`src/rtl/store_fifo_pkg.sv`:
```
// Shared defaults, status-bit layout and width helpers for the store output FIFO.
package store_fifo_pkg;

    localparam int DW_D    = 4;
    localparam int AW_D    = 4;
    localparam int DEPTH_D = 8;

    localparam logic [3:0] PORT_ADDR_D = 4'hF;
    localparam logic [3:0] STAT_ADDR_D = 4'hE;

    localparam int ST_OVF   = 3;
    localparam int ST_FULL  = 2;
    localparam int ST_EMPTY = 1;
    localparam int ST_LOW   = 0;

    function automatic int ptr_w(input int depth);
        return $clog2(depth);
    endfunction

    typedef logic [ptr_w(DEPTH_D)-1:0] ptr_t;
    typedef logic [ptr_w(DEPTH_D):0]   count_t;

endpackage

```
`src/rtl/store_output_fifo_sfifo_ram.sv`:
```
// FIFO storage: synchronous write port, asynchronous read port.
module sfifo_ram
    import store_fifo_pkg::*;
#(
    parameter int DW    = DW_D,
    parameter int DEPTH = DEPTH_D
) (
    input  logic                      i_clk,
    input  logic                      i_we,
    input  logic [ptr_w(DEPTH)-1:0]   i_waddr,
    input  logic [DW-1:0]             i_wdata,
    input  logic [ptr_w(DEPTH)-1:0]   i_raddr,
    output logic [DW-1:0]             o_rdata
);

    logic [DW-1:0] r_mem [DEPTH];

    // Storage write; contents are intentionally left uninitialised by reset.
    always_ff @(posedge i_clk) begin
        if (i_we) begin
            r_mem[i_waddr] <= i_wdata;
        end
    end

    assign o_rdata = r_mem[i_raddr];

endmodule

```
`src/rtl/store_output_fifo.sv`:
```
// Snooping store-port FIFO with valid/ready drain and status word.
// Optional macro STORE_FIFO_COUNT_EN adds the LEVEL port and the low-water status bit.
module store_output_fifo
    import store_fifo_pkg::*;
#(
    parameter int            DW        = DW_D,
    parameter int            AW        = AW_D,
    parameter int            DEPTH     = DEPTH_D,
    parameter logic [AW-1:0] PORT_ADDR = PORT_ADDR_D,
    parameter logic [AW-1:0] STAT_ADDR = STAT_ADDR_D
) (
    input  logic                    CLK,
    input  logic                    RST_N,
    input  logic                    MW,
    input  logic [AW-1:0]           ADDR,
    input  logic [DW-1:0]           WDATA,
    output logic                    RD_HIT,
    output logic [DW-1:0]           RD_DATA,
    output logic                    OUT_VALID,
    input  logic                    OUT_READY,
    output logic [DW-1:0]           OUT_DATA,
`ifdef STORE_FIFO_COUNT_EN
    output logic [ptr_w(DEPTH):0]   LEVEL,
`endif
    output logic                    OVF
);

    localparam int PW = ptr_w(DEPTH);
    localparam logic [PW:0]   CNT_FULL = DEPTH[PW:0];
    localparam logic [PW:0]   CNT_HALF = (DEPTH / 2);
    localparam logic [PW:0]   CNT_ONE  = 1;
    localparam logic [PW-1:0] PTR_ONE  = 1;

    logic [PW-1:0] r_wr_ptr;
    logic [PW-1:0] r_rd_ptr;
    logic [PW:0]   r_count;
    logic          r_ovf;

    logic          w_full;
    logic          w_empty;
    logic          w_push_req;
    logic          w_pop;
    logic          w_push;
    logic          w_drop;
    logic          w_clr;
    logic [PW:0]   w_count_nxt;
    logic          w_ovf_nxt;
    logic [DW-1:0] w_ram_rdata;
    logic [DW-1:0] w_status;

    assign w_full     = (r_count == CNT_FULL);
    assign w_empty    = (r_count == '0);
    assign w_push_req = MW && (ADDR == PORT_ADDR);
    assign w_pop      = OUT_VALID && OUT_READY;
    // A full FIFO still accepts a store when the head leaves in the same cycle.
    assign w_push     = w_push_req && (!w_full || w_pop);
    assign w_drop     = w_push_req && w_full && !w_pop;
    assign w_clr      = MW && (ADDR == STAT_ADDR) && WDATA[DW-1];

    // Occupancy and overflow next-state; a drop outranks a clear.
    always_comb begin
        w_count_nxt = r_count;
        w_ovf_nxt   = r_ovf;
        case ({w_push, w_pop})
            2'b10:   w_count_nxt = r_count + CNT_ONE;
            2'b01:   w_count_nxt = r_count - CNT_ONE;
            default: w_count_nxt = r_count;
        endcase
        if (w_drop) begin
            w_ovf_nxt = 1'b1;
        end else if (w_clr) begin
            w_ovf_nxt = 1'b0;
        end else begin
            w_ovf_nxt = r_ovf;
        end
    end

    // Pointer, count and overflow state.
    always_ff @(posedge CLK or negedge RST_N) begin
        if (!RST_N) begin
            r_wr_ptr <= '0;
            r_rd_ptr <= '0;
            r_count  <= '0;
            r_ovf    <= 1'b0;
        end else begin
            r_count <= w_count_nxt;
            r_ovf   <= w_ovf_nxt;
            if (w_push) begin
                r_wr_ptr <= r_wr_ptr + PTR_ONE;
            end
            if (w_pop) begin
                r_rd_ptr <= r_rd_ptr + PTR_ONE;
            end
        end
    end

    sfifo_ram #(
        .DW    (DW),
        .DEPTH (DEPTH)
    ) u_ram (
        .i_clk   (CLK),
        .i_we    (w_push),
        .i_waddr (r_wr_ptr),
        .i_wdata (WDATA),
        .i_raddr (r_rd_ptr),
        .o_rdata (w_ram_rdata)
    );

    // Status word assembly.
    always_comb begin
        w_status           = '0;
        w_status[ST_OVF]   = r_ovf;
        w_status[ST_FULL]  = w_full;
        w_status[ST_EMPTY] = w_empty;
`ifdef STORE_FIFO_COUNT_EN
        w_status[ST_LOW]   = !w_empty && (r_count < CNT_HALF);
`else
        w_status[ST_LOW]   = 1'b0;
`endif
    end

    assign RD_HIT    = (ADDR == STAT_ADDR);
    assign RD_DATA   = w_status;
    assign OVF       = r_ovf;
    assign OUT_VALID = !w_empty;
    // Mask the unreset RAM so the output reads zero while empty.
    assign OUT_DATA  = OUT_VALID ? w_ram_rdata : '0;
`ifdef STORE_FIFO_COUNT_EN
    assign LEVEL     = r_count;
`endif

endmodule

```
`config.mk`:
```
export PLATFORM = asap7
export DESIGN_NAME = store_output_fifo
export DESIGN_NICKNAME = d
export VERILOG_FILES = /design/src/rtl/store_fifo_pkg.sv /design/src/rtl/store_output_fifo_sfifo_ram.sv /design/src/rtl/store_output_fifo.sv
export SDC_FILE = /design/constraint.sdc
export NUM_CORES = 1
export LEC_CHECK = 0
export BUFFER_PORTS_ARGS = -buffer_cell BUFx4_ASAP7_75t_R
export CAP_MARGIN = 20
export CORE_MARGIN = 0.75
export CORE_UTILIZATION = 60
export CORNER = WC
export CTS_BUF_LIST = BUFx16f_ASAP7_75t_R
export CTS_CLUSTER_SIZE = 24
export DETAILED_ROUTE_END_ITERATION = 6
export MAX_ROUTING_LAYER = M5
export PLACE_DENSITY_LB_ADDON = 0.3
export SLEW_MARGIN = 30
export SYNTH_ARGS = -nofsm -noshare
export SYNTH_HDL_FRONTEND = slang
export SYNTH_SLANG_ARGS = --single-unit
```
`constraint.sdc`:
```
# times in ps, capacitances in fF
create_clock -name CLK -period 740 [get_ports CLK]
set_input_delay 185 -clock CLK [delete_from_list [all_inputs] [get_ports CLK]]
set_output_delay 185 -clock CLK [all_outputs]
set_load 0.5 [all_outputs]
```
==> summary.md, run 1 <==
| Metric | Value |
|---|---|
| Post-CTS Hold Buffers | `0` |
| Final Hold Fails | `0` |
| Port Buffers | `21` |
| Peak VDD IR | `about 2100 uV` |
| Clk buf depth | `2` |
| Total negative slack | `0 ps` |
| Max_slew headroom | `around a third` |
| Crit path buffers/inverters | `2` |
| Netlist cell types | `35` |
| First-pass GRT wire length | `930 um` |
| Pin count of the biggest net entering global routing | `36` |
| Boundary Pins | `23` |
| Initial Util | `62.22%` |
| Status | `finished clean` |
| Leak Pwr | `between 400 and 500 nW` |
| Main synth FF type | `DFFHQNx1` |
| Area leader, netlist | `DFFHQNx1` |
| Sequential element share of the synthesized area | `39.66%` |
| Register bit total from synthesis | `43` |
| CTS buffer count | `5` |
| Detailed-route DRC error count | `0` |
| Root Buffer | `BUFx16f` |
| Worst-Margin Slew | `roughly 210 ps` |
| Routed wire length | `560 um` |
| Remaining Overflow, GRT | `0` |
| Vias/cell | `6.726` |
| Most frequent cells in the layout | `AO21x1 (32), DFFHQNx1 (32), INVx1 (29)` |
| WP data arrival | `458 ps` |
| Vias in the first global route | `2045` |
| Fill cells | `258` |
| Sequential Area | `13.50 um2` |
| Largest stage delay, worst path | `around 110 ps` |
| Vias | `around 2200` |
| Final cell count without fillers | `328` |
| Area share of the largest cell type after synthesis | `27.41%` |
| Worst min-delay path category | `register to register` |
| Minimum clock period | `642.9 ps` |
| Latest clock arrival within the worst-skew pair | `56 ps` |
| # Post-CTS Setup Buffers | `0` |
| Ys Warns | `1` |
| Syn_area_per_cell | `0.1335 um2` |
| Total Die Area | `81.58 um2` |
| Maximum clock rate | `approximately 1.6 GHz` |
| # Max-Cap Violations | `0` |
| Fraction of layout cells with a size suffix above 1 | `between 20 and 30%` |
| RSZ-0062 raised after global routing | `false` |
| Family with the most delay on the worst path | `buffers and inverters` |
| Die Y | `9.032 um` |
| Drt first pass iters | `2` |
| CTS tree | `done` |
| Synth Cell Area | `roughly 34 um2` |
| Critical path type | `register to output port` |
| Startpoint types | `register` |
| Die width | `9.032 um` |
| Placed insts | `320` |
| Final-stage net count | `286` |
| Clk_skew | `3.142 ps` |
| Slew Limit Fails | `0` |
| Worst EP required | `555 ps` |
| Drt wl/cell | `~1.7 um` |
| Final Setup Violations | `0` |
| P&R area growth vs syn | `11.86%` |
| Core Util, Final | `69.60%` |
| Area of the multi-input gates | `16.93 um2` |
| Worst-path clk slew | `15 ps` |
| Crit path cell chain | `BUFx2, NAND2x1, OA211x2, OR3x1, AND3x1, BUFx4` |
| Core Region | `54.72 um2` |
| Crit share post-route | `86.87%` |
| H-Tree Depth | `2` |
| Post-layout total power | `0.3021 mW` |
| Routed Antenna Nets | `0` |
| Diode count | `0` |
| Cell Pwr Density | `7932 nW/um2` |
| DR iter-0 viols | `48` |
| Num rows | `27` |
| Hpwl dp | `412.6 um` |
| Synth area leaders | `DFFHQNx1 (27%), DFFASRHQNx1 (12%), AO21x1 (8.2%), OA211x2 (7.2%), AOI21x1 (6.5%)` |
| Max FO, Critical Path | `35` |
| Post-cts sizing count | `0` |
| Clock sinks | `43` |
| Synth async-reset ratio | `25.58%` |
| Worst setup EP type | `output port` |
| Overall Global Routing Usage | `12.08%` |
| Synthesized instance count | `255` |
| Slowest CP cell | `BUFx2` |
| Final GP Congestion | `approximately 0.63` |
[worst reg2reg max path, delay by kind of cell (launching register included)]
| family | cells | stage delay, ps |
|---|---|---|
| flip-flops | 1 | 131 |
| AND/OR/NAND/NOR | 2 | 155 |
| adder cells (fa/ha/maj) | 1 | 46 |
| AO/OA/AOI/OAI | 2 | 73 |
| XOR/XNOR | 1 | 20 |
| buffers and inverters | 1 | 21 |
[per-stage QoR]
stage	area (um2)	hold WS, ps	setup WS (ps)
4_1_cts	38.08	85.56	102.7
6_report	38.08	84.75	97.13
5_1_grt	38.08	90.71	83.71
2_1_floorplan	34.48	79.05	245.5
3_5_place_dp	36.06	84.19	163.4
3_3_place_gp	36.06	83.92	167.7
[cell type report]
| class | instances | area share [%] |
|---|---|---|
| clock buffer | 6 | 5.054 |
| clock inverter | 2 | 0.2680 |
| inverter | 29 | 3.446 |
| multi-input combinational | 160 | 44.45 |
| sequential | 43 | 35.45 |
| tap | 54 | 4.135 |
| tie | 12 | 1.378 |
| timing repair buffer | 22 | 5.819 |
[flip-flops by register name, summed over array words and instances, names as in the netlist]
signal	count
r_wr_ptr	3
u_ram.r_mem	32
r_count	4
OVF	1
r_rd_ptr	3
[worst paths after layout]
kind                                    startpoint                 endpoint  slack (ps)  cells past startpoint
hold / removal                     OVF$_DFFE_PN0P_          OVF$_DFFE_PN0P_          85                      1
max in group asynchronous                    RST_N  r_rd_ptr[0]$_DFFE_PN0P_         589                      1
min in group asynchronous                    RST_N   r_count[1]$_DFFE_PN0P_         135                      1
setup reg to reg            r_count[1]$_DFFE_PN0P_   r_count[2]$_DFFE_PN0P_         260                      7
hold reg to reg                    OVF$_DFFE_PN0P_          OVF$_DFFE_PN0P_          85                      1
setup / recovery           r_rd_ptr[0]$_DFFE_PN0P_              OUT_DATA[2]          97                      6
[logic make-up (layout without fill, tap and decap cells)]
group | Yosys count | count (layout) | share of synthesized area [%]
buffers and inverters | 50 | 59 | 10.36
and+or+nand+nor | 69 | 69 | 20.09
AOI/OAI and AO/OA | 84 | 84 | 26.12
xor gates and xnor gates | 6 | 6 | 2.912
DFF | 43 | 43 | 39.66
adders and majority gates | 1 | 1 | 0.5996
other | 2 | 12 | 0.2570
[where the power goes]
part           leakage (nW)  switching (mW)  internal, mW
clock                  43.5          0.0211        0.0440
combinational           240          0.0511        0.0682
sequential              130          0.0234        0.0939
total                   413          0.0956         0.206
[per-layer routing]
layer	routed length [um]	global-route usage (%)	part of all wire (%)	vias up
M5	10	2.240	1.8	0
M1	-	-	-	873
M4	44	2.556	7.9	17
M2	226	22.24	40	1221
M6	0	-	0	0
M3	279	18.17	50	95
M7	0	-	0	-
[cell usage after synthesis, types with 2 or more instances]
library cell and number:
XNOR2x2 3, AND3x1 11, BUFx3 3, NAND2x1 18, NOR2x1 12, OA211x2 21
AOI21x1 19, DFFHQNx1 32, INVx1 28, OAI21x1 3, OA21x2 7, AND4x1 2
BUFx12f 2, BUFx2 12, OR3x1 11, AND2x2 7, XNOR2x1 2, AO21x1 32
BUFx6f 3, OR2x2 2, DFFASRHQNx1 11
(Power assumes the default switching activity.)
==> inputs of run 2 (changes only) <==
--- a/config.mk
+++ b/config.mk
@@ -15,6 +15,7 @@
 export DETAILED_ROUTE_END_ITERATION = 6
 export MAX_ROUTING_LAYER = M5
 export PLACE_DENSITY_LB_ADDON = 0.3
+export REMOVE_ABC_BUFFERS = 1
 export SLEW_MARGIN = 30
 export SYNTH_ARGS = -nofsm -noshare
 export SYNTH_HDL_FRONTEND = slang
==> summary.md, run 2 (same netlist as run 1, synthesis figures left out) <==
| Metric | Value |
|---|---|
| Total Die Area | `81.58 um2 (unchanged)` |
| Post-Layout Inst Area | `38.24 um2 (+0.42%)` |
| Hpwl dp | `413.9 um (+0.32%)` |
| Hold WS | `85.01 ps (+0.2649 ps)` |
| # Post-CTS Setup Buffers | `0 (unchanged)` |
| Final Hold Fails | `0 (unchanged)` |
| Maximum clock rate | `1.540 GHz (-1.0%)` |
| Clk_skew | `3.692 ps (+0.5501 ps)` |
| Core Region | `54.72 um2 (unchanged)` |
| WP data arrival | `464 ps (+6 ps)` |
| Crit path buffers/inverters | `2 (unchanged)` |
| Biggest register | `u_ram.r_mem` |
| Detailed-route DRC error count | `0 (unchanged)` |
| Port Buffers | `21 (unchanged)` |
| Fill cells | `267 (+3.5%)` |
| CTS tree | `done` |
| Diode count | `0 (unchanged)` |
| Hold path endpoint | `OVF$_DFFE_PN0P_` |
| Most frequent cells in the layout | `AO21x1 (32), DFFHQNx1 (32), INVx1 (28)` |
| Setup ws final | `90.65 ps (-6.476 ps)` |
| Critical path type | `register to output port` |
| Latest clock arrival within the worst-skew pair | `57 ps (about the same)` |
| P&R area growth vs syn | `12.33%` |
| Root Buffer | `BUFx16f` |
| Boundary Pins | `23 (unchanged)` |
| Routed Antenna Nets | `0 (unchanged)` |
| # Max-Cap Violations | `0 (unchanged)` |
| Vias/cell | `6.854 (+1.9%)` |
| Worst-path clk slew | `17 ps (about the same)` |
| DR iter-0 viols | `34 (-29%)` |
| Vias in the first global route | `2019 (-1.3%)` |
| Crit path cell chain | `BUFx5, NAND2x1, OA211x2, OR3x1, AND3x1, BUFx4` |
| Core Util, Final | `69.89% (+0.29 points)` |
| Vias | `2248 (+1.9%)` |
| RSZ-0062 raised after global routing | `false` |
| Post-CTS Hold Buffers | `0 (unchanged)` |
| First-pass GRT wire length | `932 um (+0.22%)` |
| Peak VDD IR | `1962 uV (-6.9%)` |
| Max_slew headroom | `60.84% (+28 points)` |
| H-Tree Depth | `2 (unchanged)` |
| M2 usage | `23.13% (+0.89 points)` |
| GR Util M3 | `17.36% (-0.80 points)` |
| Max FO, Critical Path | `28 (-20%)` |
| Startpoint types | `register` |
| Hold Path Stages | `1 (unchanged)` |
| R2R Setup Slk | `267 ps (+7 ps)` |
| Family with the most delay on the worst path | `flip-flops` |
| Fraction of layout cells with a size suffix above 1 | `28.10% (+0.36 points)` |
| Drt first pass iters | `4 (+2)` |
| Post-cts sizing count | `0 (unchanged)` |
| Minimum clock period | `649.4 ps (+6.476 ps)` |
| CTS buffer count | `5 (unchanged)` |
| Status | `finished clean` |
| Overall Global Routing Usage | `12.23% (+0.15 points)` |
| Post-layout total power | `0.3011 mW (-0.33%)` |
| Crit share post-route | `87.75% (+0.88 points)` |
| Clock sinks | `43 (unchanged)` |
| Placed insts | `320 (unchanged)` |
| Critical R2R Capture | `r_count[2]$_DFFE_PN0P_` |
| Remaining Overflow, GRT | `0 (unchanged)` |
| Routed wire length | `570 um (+1.8%)` |
| Worst reg2reg path startpoint | `r_count[1]$_DFFE_PN0P_` |
| Num rows | `27 (unchanged)` |
| Final Setup Violations | `0 (unchanged)` |
| Worst min-delay path category | `register to register` |
| M4 usage | `2.765% (+0.21 points)` |
| Worst-Margin Slew | `125.3 ps (-88.54 ps)` |
| Final cell count without fillers | `328 (unchanged)` |
| Worst EP required | `555 ps (about the same)` |
| Area of the multi-input gates | `16.93 um2 (unchanged)` |
| Final GP Congestion | `0.5966 (-5.1%)` |
| Largest registers | `u_ram.r_mem: 32 flops, r_count: 4 flops` |
| Slowest CP cell | `DFFASRHQNx1` |
| Sequential Area | `13.50 um2 (unchanged)` |
| Pin count of the biggest net entering global routing | `29 (-19%)` |
| Max reg flops | `32 (unchanged)` |
| Total negative slack | `0 ps (unchanged)` |
| Die width | `9.032 um (unchanged)` |
| Slew Limit Fails | `0 (unchanged)` |
| Worst setup EP type | `output port` |
| Pre-CTS WS | `157.7 ps (-5.688 ps)` |
| Leak Pwr | `412.0 nW (-0.28%)` |
| FF-to-FF path depth | `7 (unchanged)` |
| Cell Pwr Density | `7873 nW/um2 (-0.75%)` |
| HP Start | `OVF$_DFFE_PN0P_` |
| Initial Util | `62.22% (unchanged)` |
| Die Y | `9.032 um (unchanged)` |
| Final-stage net count | `286 (unchanged)` |
| Placed instance area | `36.10 um2 (+0.12%)` |
| Clk buf depth | `2 (unchanged)` |
| Top Usage Layer GRT | `M2` |
| Drt wl/cell | `1.738 um (+1.8%)` |
| Largest stage delay, worst path | `128 ps (+17 ps)` |
run 2: layout make-up:
type / count / share of cell area, %
timing repair buffer: 22 / 5.909
tie: 12 / 1.372
tap: 54 / 4.117
clock inverter: 3 / 1.411
clock buffer: 5 / 4.194
inverter: 29 / 3.431
multi-input combinational: 160 / 44.26
sequential: 43 / 35.30
run 2: worst max-delay path by stage:
stage	startpoint	end	slack, ps	depth (start not counted)
after detailed placement	r_rd_ptr[0]$_DFFE_PN0P_	OUT_DATA[0]	158	6
final	r_rd_ptr[0]$_DFFE_PN0P_	OUT_DATA[0]	91	6
after global placement	r_rd_ptr[0]$_DFFE_PN0P_	OUT_DATA[0]	161	6
after CTS	r_rd_ptr[0]$_DFFE_PN0P_	OUT_DATA[0]	91	6
after floorplan	r_rd_ptr[0]$_DFFE_PN0P_	OUT_DATA[2]	144	4
after global routing	r_rd_ptr[0]$_DFFE_PN0P_	OUT_DATA[0]	76	6
run 2: report_power, final:
group,switching (mW),internal [mW],total (mW)
Combinational,0.0502,0.0686,0.119
Sequential,0.0248,0.0938,0.119
Clock,0.0245,0.0388,0.0633
Total,0.0995,0.201,0.301
run 2: worst register-to-register path: cells and delay by family, from the launching register on:
family          cells  stage delay (ps)
compound gates      2               72
xor+xnor            1               19
fa+ha+maj           1               45
buf+inv             1               21
flops               1              130
simple gates        2              153
run 2: layer usage:
metal / wire, um / vias up / share of wire, %
M1: - / 872 / -
M2: 228 / 1210 / 40
M3: 278 / 148 / 49
M4: 50 / 18 / 8.8
M5: 12 / 0 / 2.1
M6: 0 / 0 / 0
M7: 0 / - / 0
==> inputs of run 3 (changes only) <==
--- a/config.mk
+++ b/config.mk
@@ -13,6 +13,7 @@
 export CTS_BUF_LIST = BUFx16f_ASAP7_75t_R
 export CTS_CLUSTER_SIZE = 24
 export DETAILED_ROUTE_END_ITERATION = 6
+export GPL_TIMING_DRIVEN = 0
 export MAX_ROUTING_LAYER = M5
 export PLACE_DENSITY_LB_ADDON = 0.3
 export REMOVE_ABC_BUFFERS = 1
==> summary.md, run 3 (same netlist as run 1, synthesis figures left out) <==
| Metric | Value |
|---|---|
| Most frequent cells in the layout | `AO21x1 (32), DFFHQNx1 (32), INVx1 (29)` |
| Vias in the first global route | `2097 (+3.9%)` |
| Vias | `2222 (-1.2%)` |
| HP Start | `OVF$_DFFE_PN0P_` |
| Boundary Pins | `23 (unchanged)` |
| Die Y | `9.032 um (unchanged)` |
| Minimum clock period | `704.4 ps (+55.04 ps)` |
| Root Buffer | `BUFx16f` |
| Worst reg2reg path startpoint | `r_count[1]$_DFFE_PN0P_` |
| Maximum clock rate | `1.420 GHz (-7.8%)` |
| Die width | `9.032 um (unchanged)` |
| Drt first pass iters | `3 (-1)` |
| Largest registers | `u_ram.r_mem: 32 flops, r_count: 4 flops` |
| CTS buffer count | `5 (unchanged)` |
| Crit share post-route | `95.19% (+7.4 points)` |
| Placed instance area | `36.54 um2 (+1.2%)` |
| Max FO, Critical Path | `8 (-71%)` |
| Clk_skew | `3.536 ps (-0.1561 ps)` |
| Hold WS | `85.64 ps (+0.6275 ps)` |
| Leak Pwr | `422.0 nW (+2.4%)` |
| H-Tree Depth | `2 (unchanged)` |
| Max reg flops | `32 (unchanged)` |
| Remaining Overflow, GRT | `0 (unchanged)` |
| Cell mode on critical path | `BUFx4f` |
| Worst setup EP type | `output port` |
| Post-cts sizing count | `0 (unchanged)` |
| Total negative slack | `0 ps (unchanged)` |
| P&R area growth vs syn | `13.32%` |
| Post-CTS Hold Buffers | `0 (unchanged)` |
| Total Die Area | `81.58 um2 (unchanged)` |
| Cell Pwr Density | `8003 nW/um2 (+1.6%)` |
| Latest clock arrival within the worst-skew pair | `56 ps (about the same)` |
| Final GP Congestion | `0.5931 (-0.59%)` |
| Detailed-route DRC error count | `0 (unchanged)` |
| Worst EP required | `555 ps (about the same)` |
| Vias/cell | `6.693 (-2.3%)` |
| Family with the most delay on the worst path | `buffers and inverters` |
| Slowest CP cell | `DFFASRHQNx1` |
| WP data arrival | `519 ps (+55 ps)` |
| Final-stage net count | `290 (+1.4%)` |
| RSZ-0062 raised after global routing | `false` |
| DR iter-0 viols | `40 (+18%)` |
| FF-to-FF path depth | `7 (unchanged)` |
| Final Hold Fails | `0 (unchanged)` |
| Biggest register | `u_ram.r_mem` |
| Initial Util | `62.22% (unchanged)` |
| Post-Layout Inst Area | `38.58 um2 (+0.88%)` |
| Routed Antenna Nets | `0 (unchanged)` |
| Crit path cell chain | `BUFx3, BUFx4f, BUFx6f, BUFx4f, NAND2x1, OA211x2, OR3x1, AND3x1, BUFx4` |
| R2R Setup Slk | `262 ps (-5 ps)` |
| Core Util, Final | `70.50% (+0.61 points)` |
| Hold path endpoint | `OVF$_DFFE_PN0P_` |
| Drt wl/cell | `1.669 um (-4.0%)` |
| Setup ws final | `35.61 ps (-55.04 ps)` |
| CTS tree | `done` |
| Fill cells | `284 (+6.4%)` |
| Critical R2R Capture | `r_count[2]$_DFFE_PN0P_` |
| Critical path type | `register to output port` |
| # Post-CTS Setup Buffers | `0 (unchanged)` |
| Overall Global Routing Usage | `12.10% (-0.13 points)` |
| Status | `finished clean` |
| Pin count of the biggest net entering global routing | `18 (-38%)` |
| Hpwl dp | `405.5 um (-2.0%)` |
| Crit. path cell count | `9 (+3)` |
| Clk buf depth | `2 (unchanged)` |
| Pre-CTS WS | `100.7 ps (-57.02 ps)` |
| Placed insts | `324 (+1.3%)` |
| # Max-Cap Violations | `0 (unchanged)` |
| Port Buffers | `21 (unchanged)` |
| Hold Path Stages | `1 (unchanged)` |
| Final Setup Violations | `0 (unchanged)` |
| Slew Limit Fails | `0 (unchanged)` |
| Worst min-delay path category | `register to register` |
| Core Region | `54.72 um2 (unchanged)` |
| Diode count | `0 (unchanged)` |
| Clock sinks | `43 (unchanged)` |
| First-pass GRT wire length | `930 um (-0.21%)` |
| Post-layout total power | `0.3087 mW (+2.5%)` |
| Routed wire length | `554 um (-2.8%)` |
| Crit path buffers/inverters | `5 (+3)` |
| Startpoint types | `register` |
| Final cell count without fillers | `332 (+1.2%)` |
| Max_slew headroom | `60.64% (-0.20 points)` |
| Num rows | `27 (unchanged)` |
| Peak VDD IR | `2245 uV (+14%)` |
| Fraction of layout cells with a size suffix above 1 | `28.78% (+0.67 points)` |
| Worst-path clk slew | `17 ps (about the same)` |
| Worst-Margin Slew | `126.0 ps (+0.6434 ps)` |
| Largest stage delay, worst path | `114 ps (-15 ps)` |
## run 3: layout make-up
type                       instances  area [um2]  share of cell area (%)
multi-input combinational        160       16.93                   43.88
sequential                        43       13.50                   35.00
timing repair buffer              26       2.697                   6.992
clock buffer                       6       1.925                   4.989
tap                               54       1.575                   4.082
inverter                          29       1.312                   3.401
tie                               12      0.5249                   1.361
clock inverter                     2      0.1166                  0.3023
## run 3: where the power goes
part / internal, mW / switching [mW] / total (mW)
logic: 0.0724 / 0.0528 / 0.125
clock network: 0.0442 / 0.0216 / 0.0658
registers: 0.0939 / 0.0235 / 0.118
total: 0.210 / 0.0979 / 0.309
## run 3: worst max-delay path by stage
stage                                  from          end  slack (ps)
floorplan           r_rd_ptr[0]$_DFFE_PN0P_  OUT_DATA[2]         144
global route        r_rd_ptr[0]$_DFFE_PN0P_  OUT_DATA[2]          20
finish              r_rd_ptr[0]$_DFFE_PN0P_  OUT_DATA[1]          36
detailed placement  r_rd_ptr[0]$_DFFE_PN0P_  OUT_DATA[2]         101
global placement    r_rd_ptr[0]$_DFFE_PN0P_  OUT_DATA[2]          70
CTS                 r_rd_ptr[0]$_DFFE_PN0P_  OUT_DATA[2]          38
## run 3: layer usage
| metal | GRT usage, % | share of wire (%) | wire length (um) | vias up |
|---|---|---|---|---|
| M1 | - | - | - | 880 |
| M7 | - | 0 | 0 | - |
| M4 | 2.191 | 9.4 | 52 | 16 |
| M2 | 21.46 | 38 | 213 | 1204 |
| M5 | 2.842 | 2.3 | 13 | 0 |
| M6 | - | 0 | 0 | 0 |
| M3 | 18.73 | 49 | 274 | 122 |
